==> src/rtl/jk_reg_bank.sv <==
// Bank of WIDTH JK flip-flop cells with JK-register, up/down counter and
// shift-left modes, plus synchronous reset, preset and parallel load.
module jk_reg_bank #(
  parameter int unsigned WIDTH     = 8,
  parameter int unsigned MAX_COUNT = 2**WIDTH - 1
) (
  input  logic             clk,
  input  logic             rst,
  input  logic             set,
  input  logic             en,
  input  logic             load,
  input  logic [WIDTH-1:0] d,
  input  logic [1:0]       mode,
  input  logic [WIDTH-1:0] j,
  input  logic [WIDTH-1:0] k,
  input  logic             sin,
  output logic [WIDTH-1:0] q,
  output logic [WIDTH-1:0] qb,
  output logic             tc,
  output logic             wrap
);

  localparam logic [WIDTH-1:0] MAX_Q = WIDTH'(MAX_COUNT);

  typedef enum logic [1:0] {
    MODE_JK    = 2'b00,
    MODE_UP    = 2'b01,
    MODE_DOWN  = 2'b10,
    MODE_SHIFT = 2'b11
  } mode_t;

  mode_t            mode_sel;
  logic [WIDTH-1:0] up_t;
  logic [WIDTH-1:0] dn_t;
  logic [WIDTH-1:0] next_q;
  logic             next_wrap;

  assign mode_sel = mode_t'(mode);

  // T-cell toggle enables: a bit flips when all lower bits are 1 (up) or 0 (down)
  always_comb begin
    up_t    = '0;
    dn_t    = '0;
    up_t[0] = 1'b1;
    dn_t[0] = 1'b1;
    for (int i = 1; i < WIDTH; i++) begin
      up_t[i] = up_t[i-1] & q[i-1];
      dn_t[i] = dn_t[i-1] & ~q[i-1];
    end
  end

  // Next state for an enabled cycle in the selected mode
  always_comb begin
    next_q    = q;
    next_wrap = 1'b0;
    case (mode_sel)
      MODE_JK: next_q = (j & ~q) | (~k & q);
      MODE_UP: begin
        if (q >= MAX_Q) begin
          next_q    = '0;
          next_wrap = 1'b1;
        end else begin
          next_q = q ^ up_t;
        end
      end
      MODE_DOWN: begin
        if (q == '0) begin
          next_q    = MAX_Q;
          next_wrap = 1'b1;
        end else begin
          next_q = q ^ dn_t;
        end
      end
      MODE_SHIFT: next_q = {q[WIDTH-2:0], sin};
      default: next_q = q;
    endcase
  end

  always_ff @(posedge clk) begin
    if (!rst) begin
      q    <= '0;
      wrap <= 1'b0;
    end else if (!set) begin
      q    <= '1;
      wrap <= 1'b0;
    end else if (load) begin
      q    <= d;
      wrap <= 1'b0;
    end else if (en) begin
      q    <= next_q;
      wrap <= next_wrap;
    end else begin
      q    <= q;
      wrap <= 1'b0;
    end
  end

  assign qb = ~q;

  // Terminal count follows q and mode only; en does not gate it
  always_comb begin
    tc = 1'b0;
    case (mode_sel)
      MODE_UP:   tc = (q >= MAX_Q);
      MODE_DOWN: tc = (q == '0);
      default:   tc = 1'b0;
    endcase
  end

endmodule
==> config.mk <==
export PLATFORM = asap7
export DESIGN_NAME = jk_reg_bank
export DESIGN_NICKNAME = d
export VERILOG_FILES = /design/src/rtl/jk_reg_bank.sv
export SDC_FILE = /design/constraint.sdc
export NUM_CORES = 1
export LEC_CHECK = 0
export ABC_CLOCK_PERIOD_IN_PS = 850
export BUFFER_PORTS_ARGS = -buffer_cell BUFx2_ASAP7_75t_R
export CELL_PAD_IN_SITES_DETAIL_PLACEMENT = 0
export CELL_PAD_IN_SITES_GLOBAL_PLACEMENT = 2
export CORE_ASPECT_RATIO = 0.7
export CORE_UTILIZATION = 31
export CORNER = WC
export DETAILED_ROUTE_END_ITERATION = 6
export HOLD_SLACK_MARGIN = 2.0
export PLACE_DENSITY_LB_ADDON = 0.3
export SYNTH_ARGS = -nofsm -noshare
export SYNTH_HDL_FRONTEND = slang
export SYNTH_SLANG_ARGS = --single-unit
==> constraint.sdc <==
# times in ps, capacitances in fF
create_clock -name clk -period 850 [get_ports clk]
set_input_delay 170 -clock clk [delete_from_list [all_inputs] [get_ports clk]]
set_output_delay 170 -clock clk [all_outputs]
set_load 10 [all_outputs]
-- Yosys cells after proc, flatten, opt, wreduce, memory -nomap -nowiden
Index checks and enable logic that the tools add are counted.
Widths: inputs -> output; s select.
- multiplexer cells: 10
- reduce and logical (&&, ||, !) cells: 3
- equal/unequal tests: 4
- bitwise logic cells: 29
- magnitude comparators: 1
- operators with widths (kind ; number):
    $mux 8 ; 5
    $pmux 8 s4 ; 1
    $and 8x8->8 ; 2
    $not 8->8 ; 2
    $xor 8x8->8 ; 2
    $and 1x1->1 ; 12
    $not 1->1 ; 10
    $ge 8x8->1 const B ; 1
    $logic_not 8->1 ; 1
    $or 8x8->8 ; 1
    $eq 2x2->1 const B ; 2
    $pmux 1 s2 ; 2
    $reduce_or 4->1 ; 1
    $ne 3x1->1 const B ; 1
    $eq 2x1->1 const B ; 1
    $logic_not 2->1 ; 1
    $mux 1 ; 2
- output and inout bits: 18
- logic and storage cells: 49
- flip-flop bits (word level): 9

-- Logic depth before layout (Yosys ltp)
Gate-level depths: netlist of run 1.
- depth in word-level cells: 13
- gate-level depth with buffers: 8

-- Worst setup path before layout of run 1
OpenSTA, ideal clock, no wires.
- path type: flip-flop to output port
- from: reg q[3]
- to: out tc
- data required time: 680.0 ps
- slack: 235.7 ps
- stages on the path, launching flop included: 7
- arrival time: 444.3 ps
- cell sequence: DFFHQNx1 > BUFx6f > OR4x1 > OR2x2 > NOR2x1 > AND4x1 > AO21x2
- word-level cells in the longest chain between the ends: 2
- elaborated cells between the ends (all ways): 3
- those cells by class: order compare: 1; mux: 1; reduce/logical: 1
- ends and longest elaborated chain (element ; RTL line ; RTL):
    from (decl) ; 17 ; output logic [WIDTH-1:0] q,
    from (signal assigned) ; 90 ; q <= next_q;
    from (signal assigned) ; 93 ; q <= q;
    $ge 8x8->1 / $logic_not 8->1 (equally long branches) ; 104, 105 ;
    $pmux 1 s2 * ; 103 ; case (mode_sel)
    to (decl) ; 19 ; output logic tc,
Mark *: on every way between the ends. The rest lies on a longest branch, timed or not.

-- Worst setup path in the final report of run 1
- from: reg q[0]
- to: out tc
The elaborated chain is that of the path after synthesis.

==> impl_metrics.ini, run 1 <==
[floorplanning]
die-area_sq_um = 85.1
fp-row-count = 22
core_sq_um = 50.7
die_h_microns = 8.02
ios = 50
dieWidth_microns = 10.6
start_util = 0.317

[worst_setup_path]
crit_path_end_kind = primary output
r2r_cells = 6
worst_ep_required_time_ps = 680
worstPathArrival_ps = 513
r2r-end = q[7]
cp-startpoint = q[0]
start_kind = flip-flop
endpoint = tc
critPathKind = reg -> out
rrSetupSlack_ps = 358
reg2reg_from = q[0]
cp_max_fo = 14

[timing]
final-setup-viol-count = 0
report.final.slew_viol_count = 0
finalClockSkew_ps = 3.13
rsz0062_at_grt = false
hold_viol_final = 0
relSlewSlack = 0.452
worst_pin_slew_ps = 175
period_minus_slack_ps = 683
max_freq_ghz = 1.46
hold_ws_ps = 126
final.setup.tns_ps = 0
min_period_over_period = 0.804

[synthesis]
post-synth-top-area-cell = DFFHQNx1
synth_area_sq_um = 16.1
yosysWarnings = 1
avgSynthCellArea_sq_um = 0.107
ys_async_sr_fraction = 0
synth_most_common_cell = INVx1
ys_seq_area_frac = 0.163
yosys-top-cells-area = DFFHQNx1, AO21x1, AO221x1, OA211x2, INVx1
synthCells = 150
synth_seq_cells = 9
synth_top_area_frac = 0.163
syn_nets = 182
synthDistinctLibCells = 27
ys_top_cells_by_count = INVx1, AO21x1, BUFx2, OA211x2
synth-main-ff-cell = DFFHQNx1

[clock_network]
cts_tree = done
clk_latency_ps = 57
holdBufCountCts = 0
cts-root-buf = BUFx2
htreeDepth = 1
post-cts-setup-buffers = 0
cts_sinks = 9
clockBufferDepth = 2
cts_buffers = 3
clk_pin_slew_ps = 29
cts-resized-gates = 0

[detailed_routing]
drc = 0
ant_nets = 0
wirelength_microns = 442
routedWlPerCell_microns = 1.91
drtIter0Drc = 59
vias_per_cell = 6.82
drtPass1Iterations = 3
vias = 1583

[power_and_ir_drop]
swShare = 0.446
p_leak_nw = 205
pwr-share-seq = 0.311
p_clk_frac = 0.168
p_int_mw = 0.0237
power_density_nw_per_um2 = 2160
vdd_drop_max_v = 0.000621
power_frac_comb = 0.521
power.switching_mw = 0.0193

[global_routing]
grt_pass1_wl_microns = 684
grt_max_degree = 15
grt_use_total = 0.0625
grt-ovfl-total = 0
grt_pass1_vias = 1448

[cells_and_area]
areaGrowthSynthToFinish_pct = 24.4
drive_above_1_share = 0.431
fillers = 298
diodes = 0
nNetsFinal = 221

[run_status]
run_status = complete, no violations

[hold_path]
hp-class = reg -> reg

[place]
hpwlAfterDp_microns = 363
place_congestion = 0.514
portBuffers = 49

[job]
maxCapViolCount = 0
## cell families (layout without fill, tap and decap cells)
| group | Yosys count | count (layout) | synth area share |
|---|---|---|---|
| DFF | 9 | 9 | 0.163 |
| and+or+nand+nor | 48 | 48 | 0.281 |
| AOI/OAI and AO/OA | 55 | 55 | 0.395 |
| xor gates and xnor gates | 3 | 3 | 0.0299 |
| buffers and inverters | 35 | 73 | 0.131 |
## area by class of cell
type / instances / area, sq um / area share
Timing Repair Buffer: 49 / 3.57 / 0.179
Sequential cell: 9 / 2.62 / 0.131
Multi-Input combinational cell: 106 / 11.3 / 0.567
Tap cell: 44 / 1.28 / 0.0642
Clock buffer: 4 / 0.292 / 0.0146
Inverter: 20 / 0.875 / 0.0438
## metal layers
layer / wire, microns / GRT usage / vias to the layer above
M6: 0 / 0 / 0
M1: - / - / 615
M2: 183 / 0.158 / 817
M3: 177 / 0.0975 / 117
M5: 25 / 0.0290 / 0
M7: 0 / 0 / -
M4: 55 / 0.0249 / 34
## critical path: stages (launching register included)
cell      delay, ps
DFFHQNx1        143
OR4x1            84
OR2x2            50
NOR2x1           25
AND4x1           56
AO21x2           34
BUFx2            59
## placed cells by master (no fill, tap or decap)
cell       n
AO221x1    8
OA21x2     3
OR3x1      7
XNOR2x2    3
AO222x2    1
AND2x2     5
AO221x2    1
AOI221x1   2
OAI21x1    4
AND3x1     8
AOI21x1    6
OA211x2   10
OR2x2      3
AND4x1     4
AO21x1    18
NOR2x1     8
AND5x2     1
AO21x2     1
AO32x1     1
BUFx2     53
OR4x1      2
AND5x1     1
DFFHQNx1   9
NAND2x1    9
INVx1     20
## worst min path at each step
stage | depth (start not counted) | endpoint | startpoint
4_1_cts | 1 | q[7] | q[7]
3_5_place_dp | 1 | q[7] | q[7]
5_1_grt | 1 | q[7] | q[7]
6_report | 1 | q[7] | q[7]
3_3_place_gp | 1 | q[7] | q[7]
2_1_floorplan | 1 | q[5] | rst
## flip-flops by register name, indices dropped and copies added, names as in the netlist
| signal | cells |
|---|---|
| q | 8 |
| wrap | 1 |
## through the flow
stage                     instances  power (mW)  utilization  instance area, sq um  setup slack [ps]
final                           232      0.0432        0.394                  20.0               167
after global routing            232      0.0445        0.394                  20.0               151
after CTS                       232      0.0433        0.394                  20.0               167
after detailed placement        228      0.0363        0.389                  19.7               203
after global placement          228      0.0363        0.389                  19.7               206
after floorplan                 150      0.0319            -                  16.1               236
## power groups by stage
stage / sequential, mW / combinational [mW] / clock (mW)
after global placement: 0.0137 / 0.0226 / 0
after floorplan: 0.0148 / 0.0171 / 0
after detailed placement: 0.0137 / 0.0225 / 0
final: 0.0134 / 0.0225 / 0.00726
after global routing: 0.0136 / 0.0233 / 0.00753
after CTS: 0.0134 / 0.0226 / 0.00728
(Power assumes the default switching activity.)
==> run 2, diff against run 1 <==
--- a/config.mk
+++ b/config.mk
@@ -5,12 +5,12 @@
 export SDC_FILE = /design/constraint.sdc
 export NUM_CORES = 1
 export LEC_CHECK = 0
-export ABC_CLOCK_PERIOD_IN_PS = 850
+export ABC_CLOCK_PERIOD_IN_PS = 550
 export BUFFER_PORTS_ARGS = -buffer_cell BUFx2_ASAP7_75t_R
 export CELL_PAD_IN_SITES_DETAIL_PLACEMENT = 0
 export CELL_PAD_IN_SITES_GLOBAL_PLACEMENT = 2
 export CORE_ASPECT_RATIO = 0.7
-export CORE_UTILIZATION = 31
+export CORE_UTILIZATION = 26
 export CORNER = WC
 export DETAILED_ROUTE_END_ITERATION = 6
 export HOLD_SLACK_MARGIN = 2.0
==> constraint.sdc (replaced) <==
# times in ps, capacitances in fF
create_clock -name clk -period 550 [get_ports clk]
set_input_delay 110 -clock clk [delete_from_list [all_inputs] [get_ports clk]]
set_output_delay 110 -clock clk [all_outputs]
set_load 10 [all_outputs]
==> impl_metrics.ini, run 2 (synthesized netlist as in run 1, its figures left out) <==
[run_status]
run_status = complete, no violations

[detailed_routing]
wirelength_microns = 489
wl_m4_microns = 50
drtIter0Drc = 61
routedWlPerCell_microns = 1.98
drtPass1Iterations = 2
wl_m2_microns = 213
vias_per_cell = 6.70
ant_nets = 0
drc = 0
vias = 1655
dr_wl_m3_microns = 195

[global_routing]
grt_pass1_wl_microns = 741
grt-ovfl-total = 0
grt_use_total = 0.0607
grt.busiest_layer = M2
grtUsagem3 = 0.0957
grt_pass1_vias = 1505
gr-usage-m4 = 0.0187
grt_max_degree = 14
grtUsagem2 = 0.157

[timing]
final.setup.tns_ps = 0
period_minus_slack_ps = 534
max_freq_ghz = 1.87
min_period_over_period = 0.971
relSlewSlack = 0.583
rsz0062_at_grt = false
finalClockSkew_ps = 3.20
report.final.slew_viol_count = 0
hold_viol_final = 0
worst_pin_slew_ps = 134
final-setup-viol-count = 0

[clock_network]
clockBufferDepth = 2
clk_pin_slew_ps = 29
cts_buffers = 3
holdBufCountCts = 0
cts_sinks = 9
clk_latency_ps = 58
cts-root-buf = BUFx2
cts_tree = done
htreeDepth = 1

[worst_setup_path]
critPathKind = reg -> out
cp_max_fo = 5
worst_ep_required_time_ps = 440
reg2reg_from = q[0]
r2r-end = q[7]
crit_path_end_kind = primary output
r2r_cells = 7
start_kind = flip-flop
worstPathArrival_ps = 424
rrSetupSlack_ps = 83

[cells_and_area]
final_common_cell = BUFx2
diodes = 0
final_cell_mix = BUFx2, INVx1, AO21x1, OA211x2, NAND2x1
areaGrowthSynthToFinish_pct = 30.7
nNetsFinal = 232
regMostFlops = q
drive_above_1_share = 0.467
fillers = 323
final_area_sq_um = 21.0
reg.largest.list = q x8, wrap x1
largest_reg_flops = 8

[hold_path]
hp-class = in -> reg
whs_path_depth = 3
worstHoldStart = d[2]
min_to = q[2]

[floorplanning]
dieWidth_microns = 11.4
ios = 50
die_h_microns = 8.58
fp-row-count = 24
core_sq_um = 60.5
die-area_sq_um = 97.7
start_util = 0.265

[place]
hpwlAfterDp_microns = 396
place_congestion = 0.525
portBuffers = 49
placed_cell_area_sq_um = 20.5

[power_and_ir_drop]
power.switching_mw = 0.0302
power_frac_comb = 0.564
p_clk_frac = 0.166
pwr-share-seq = 0.270
p_int_mw = 0.0375
p_leak_nw = 221
swShare = 0.444
power_density_nw_per_um2 = 3240
vdd_drop_max_v = 0.000830

[job]
maxCapViolCount = 0
==> run 2: worst max-delay path by stage <==
stage | from | end | slack (ps) | cells after the start
after CTS | q[3] | tc | 2 | 6
final | q[3] | tc | 16 | 6
after floorplan | q[1] | q[1] | 2 | 8
after global routing | q[3] | tc | 3 | 6
after global placement | q[3] | tc | 65 | 6
after detailed placement | q[3] | tc | 58 | 6
==> run 2: cell type report <==
type,instances,area (sq um),area share
sequential,9,2.64,0.126
inverter,20,0.875,0.0417
timing repair buffer,60,4.45,0.212
multi-input combinational,106,11.3,0.540
clock buffer,4,0.292,0.0139
tap,48,1.40,0.0667
==> run 2: what timing repair did <==
action / in CTS / in global routing
endpoints found under the setup margin: 1 / 1
endpoints found under the hold margin: 0 / 0
resized for setup: 1 / 2
pin swaps: 0 / 1
setup buffers: 0 / 2
==> run 2: per-stage QoR <==
step           worst slack [ps]  power [mW]  cells  hold WS, ps   util
4_1_cts                    1.95      0.0679    245         93.9  0.343
3_5_place_dp               58.4      0.0572    241          125  0.338
3_3_place_gp               64.6      0.0572    241          126  0.338
6_report                   16.1      0.0679    247         92.7  0.347
5_1_grt                    2.90      0.0703    247         93.7  0.347
2_1_floorplan              2.18      0.0493    150          113      -
==> run 2: power by group through the flow <==
stage	clock, mW	sequential (mW)	combinational (mW)
after floorplan	0	0.0229	0.0264
after global placement	0	0.0188	0.0384
after detailed placement	0	0.0188	0.0383
after CTS	0.0111	0.0184	0.0384
after global routing	0.0119	0.0185	0.0399
final	0.0113	0.0183	0.0383
==> run 2: critical path: stages, from the launching register on <==
cell      delay (ps)
DFFHQNx2          95
OR4x1             65
OR2x2             50
NOR2x1            26
AND4x1            57
AO21x2            35
BUFx6f            36
==> run 2: metal layers <==
layer | vias to the layer above | part of all wire
M1 | 637 | -
M2 | 867 | 0.44
M3 | 116 | 0.40
M4 | 35 | 0.10
M5 | 0 | 0.061
M6 | 0 | 0
M7 | - | 0
==> run 3, diff against run 2 <==
--- a/config.mk
+++ b/config.mk
@@ -6,13 +6,13 @@
 export NUM_CORES = 1
 export LEC_CHECK = 0
 export ABC_CLOCK_PERIOD_IN_PS = 550
-export BUFFER_PORTS_ARGS = -buffer_cell BUFx2_ASAP7_75t_R
 export CELL_PAD_IN_SITES_DETAIL_PLACEMENT = 0
 export CELL_PAD_IN_SITES_GLOBAL_PLACEMENT = 2
 export CORE_ASPECT_RATIO = 0.7
-export CORE_UTILIZATION = 26
+export CORE_UTILIZATION = 32
 export CORNER = WC
 export DETAILED_ROUTE_END_ITERATION = 6
+export DONT_BUFFER_PORTS = 1
 export HOLD_SLACK_MARGIN = 2.0
 export PLACE_DENSITY_LB_ADDON = 0.3
 export SYNTH_ARGS = -nofsm -noshare
==> impl_metrics.ini, run 3 (synthesized netlist as in run 1, its figures left out) <==
[run_status]
run_status = complete, no violations

[detailed_routing]
drc = 0
wirelength_microns = 447
drtIter0Drc = 32
drtPass1Iterations = 3
wl_m2_microns = 188
ant_nets = 0
vias = 1438
dr_wl_m3_microns = 166
vias_per_cell = 7.19
wl_m4_microns = 64
routedWlPerCell_microns = 2.24

[power_and_ir_drop]
p_leak_nw = 174
power_density_nw_per_um2 = 3520
vdd_drop_max_v = 0.000945
power_mw = 0.0625

[timing]
rsz0062_at_grt = false
max_freq_ghz = 1.87
worst_pin_slew_ps = 155
final.setup.tns_ps = 0
min_period_over_period = 0.972
final-setup-viol-count = 0
finalClockSkew_ps = 4.77
hold_viol_final = 0
report.final.slew_viol_count = 0
period_minus_slack_ps = 535
relSlewSlack = 0.517

[cells_and_area]
drive_above_1_share = 0.329
final_cell_mix = BUFx2, INVx1, AO21x1, OA211x2, NAND2x1
largest_reg_flops = 8
regMostFlops = q
diodes = 0
nNetsFinal = 191
areaGrowthSynthToFinish_pct = 10.5
layoutNonFillerInstCount = 200
fillers = 267
reg.largest.list = q x8, wrap x1
final_common_cell = BUFx2

[clock_network]
htreeDepth = 1
cts_buffers = 3
cts-resized-gates = 0
clockBufferDepth = 2
holdBufCountCts = 0
post-cts-setup-buffers = 0
cts-root-buf = BUFx2
clk_latency_ps = 58
clk_pin_slew_ps = 30
cts_sinks = 9
cts_tree = done

[worst_setup_path]
worstPathArrival_ps = 425
r2r_cells = 7
reg2reg_from = q[1]
rrSetupSlack_ps = 75
critPathKind = reg -> out
cp_max_fo = 5
start_kind = flip-flop
worst_path_largest_cell_delay_ps = 98
crit_path_end_kind = primary output
r2r-end = q[7]
crit_chain = OR4x1, OR2x2, NOR2x1, AND4x1, AO21x2
cpMaxStageDelayCell = DFFHQNx2
worst_ep_required_time_ps = 440

[global_routing]
grt_pass1_wl_microns = 684
grt_max_degree = 14
grt-ovfl-total = 0
grt_pass1_vias = 1399
grt_use_total = 0.0662

[hold_path]
min_to = q[6]
worstHoldStart = rst
whs_path_depth = 1
hp-class = in -> reg

[floorplanning]
fp-row-count = 21
core_sq_um = 47.8
die_h_microns = 7.93
dieWidth_microns = 10.5
die-area_sq_um = 83.0
start_util = 0.336
ios = 50

[place]
dp.cells = 196
hpwlAfterDp_microns = 367
portBuffers = 0
place_congestion = 0.533

[job]
maxCapViolCount = 0
run 3: cell type report:
type / count / area [sq um] / share of cell area
multi-input combinational: 106 / 11.3 / 0.639
sequential: 9 / 2.64 / 0.149
timing repair buffer: 19 / 1.39 / 0.0780
tap: 42 / 1.22 / 0.0690
inverter: 20 / 0.875 / 0.0493
clock buffer: 4 / 0.292 / 0.0164
run 3: worst max path at each step:
stage | from | end | slack (ps) | cells after the start
finish | q[3] | tc | 15 | 5
floorplan | q[1] | q[1] | 2 | 8
detailed placement | q[0] | q[7] | 84 | 7
global route | q[3] | tc | 3 | 5
CTS | q[3] | tc | 18 | 5
global placement | q[1] | q[7] | 84 | 7
run 3: worst max-delay path, delay by kind of cell, from the launching register on:
family          cells  cell delay [ps]
compound gates      1               63
flops               1               98
simple gates        4              203
run 3: layer usage:
layer,global-route usage,share of wire,up-vias
M1,-,-,555
M2,0.164,0.42,736
M3,0.104,0.37,117
M4,0.0316,0.14,30
M5,0.0265,0.063,0
M6,0,0,0
M7,0,0,-
run 3: per-stage QoR:
stage	area, sq um	util	hold WS (ps)	worst slack (ps)
after global routing	17.8	0.372	47.6	2.82
final	17.8	0.372	50.2	15.2
after CTS	17.8	0.372	49.6	18.2
after detailed placement	17.5	0.366	115	84.2
after floorplan	16.1	-	113	2.18
after global placement	17.5	0.366	114	83.9
run 3: power by group:
group          leakage (nW)  internal (mW)  switching [mW]
registers              27.2         0.0166         0.00176
clock network          3.77        0.00571         0.00539
logic                   143         0.0124          0.0204
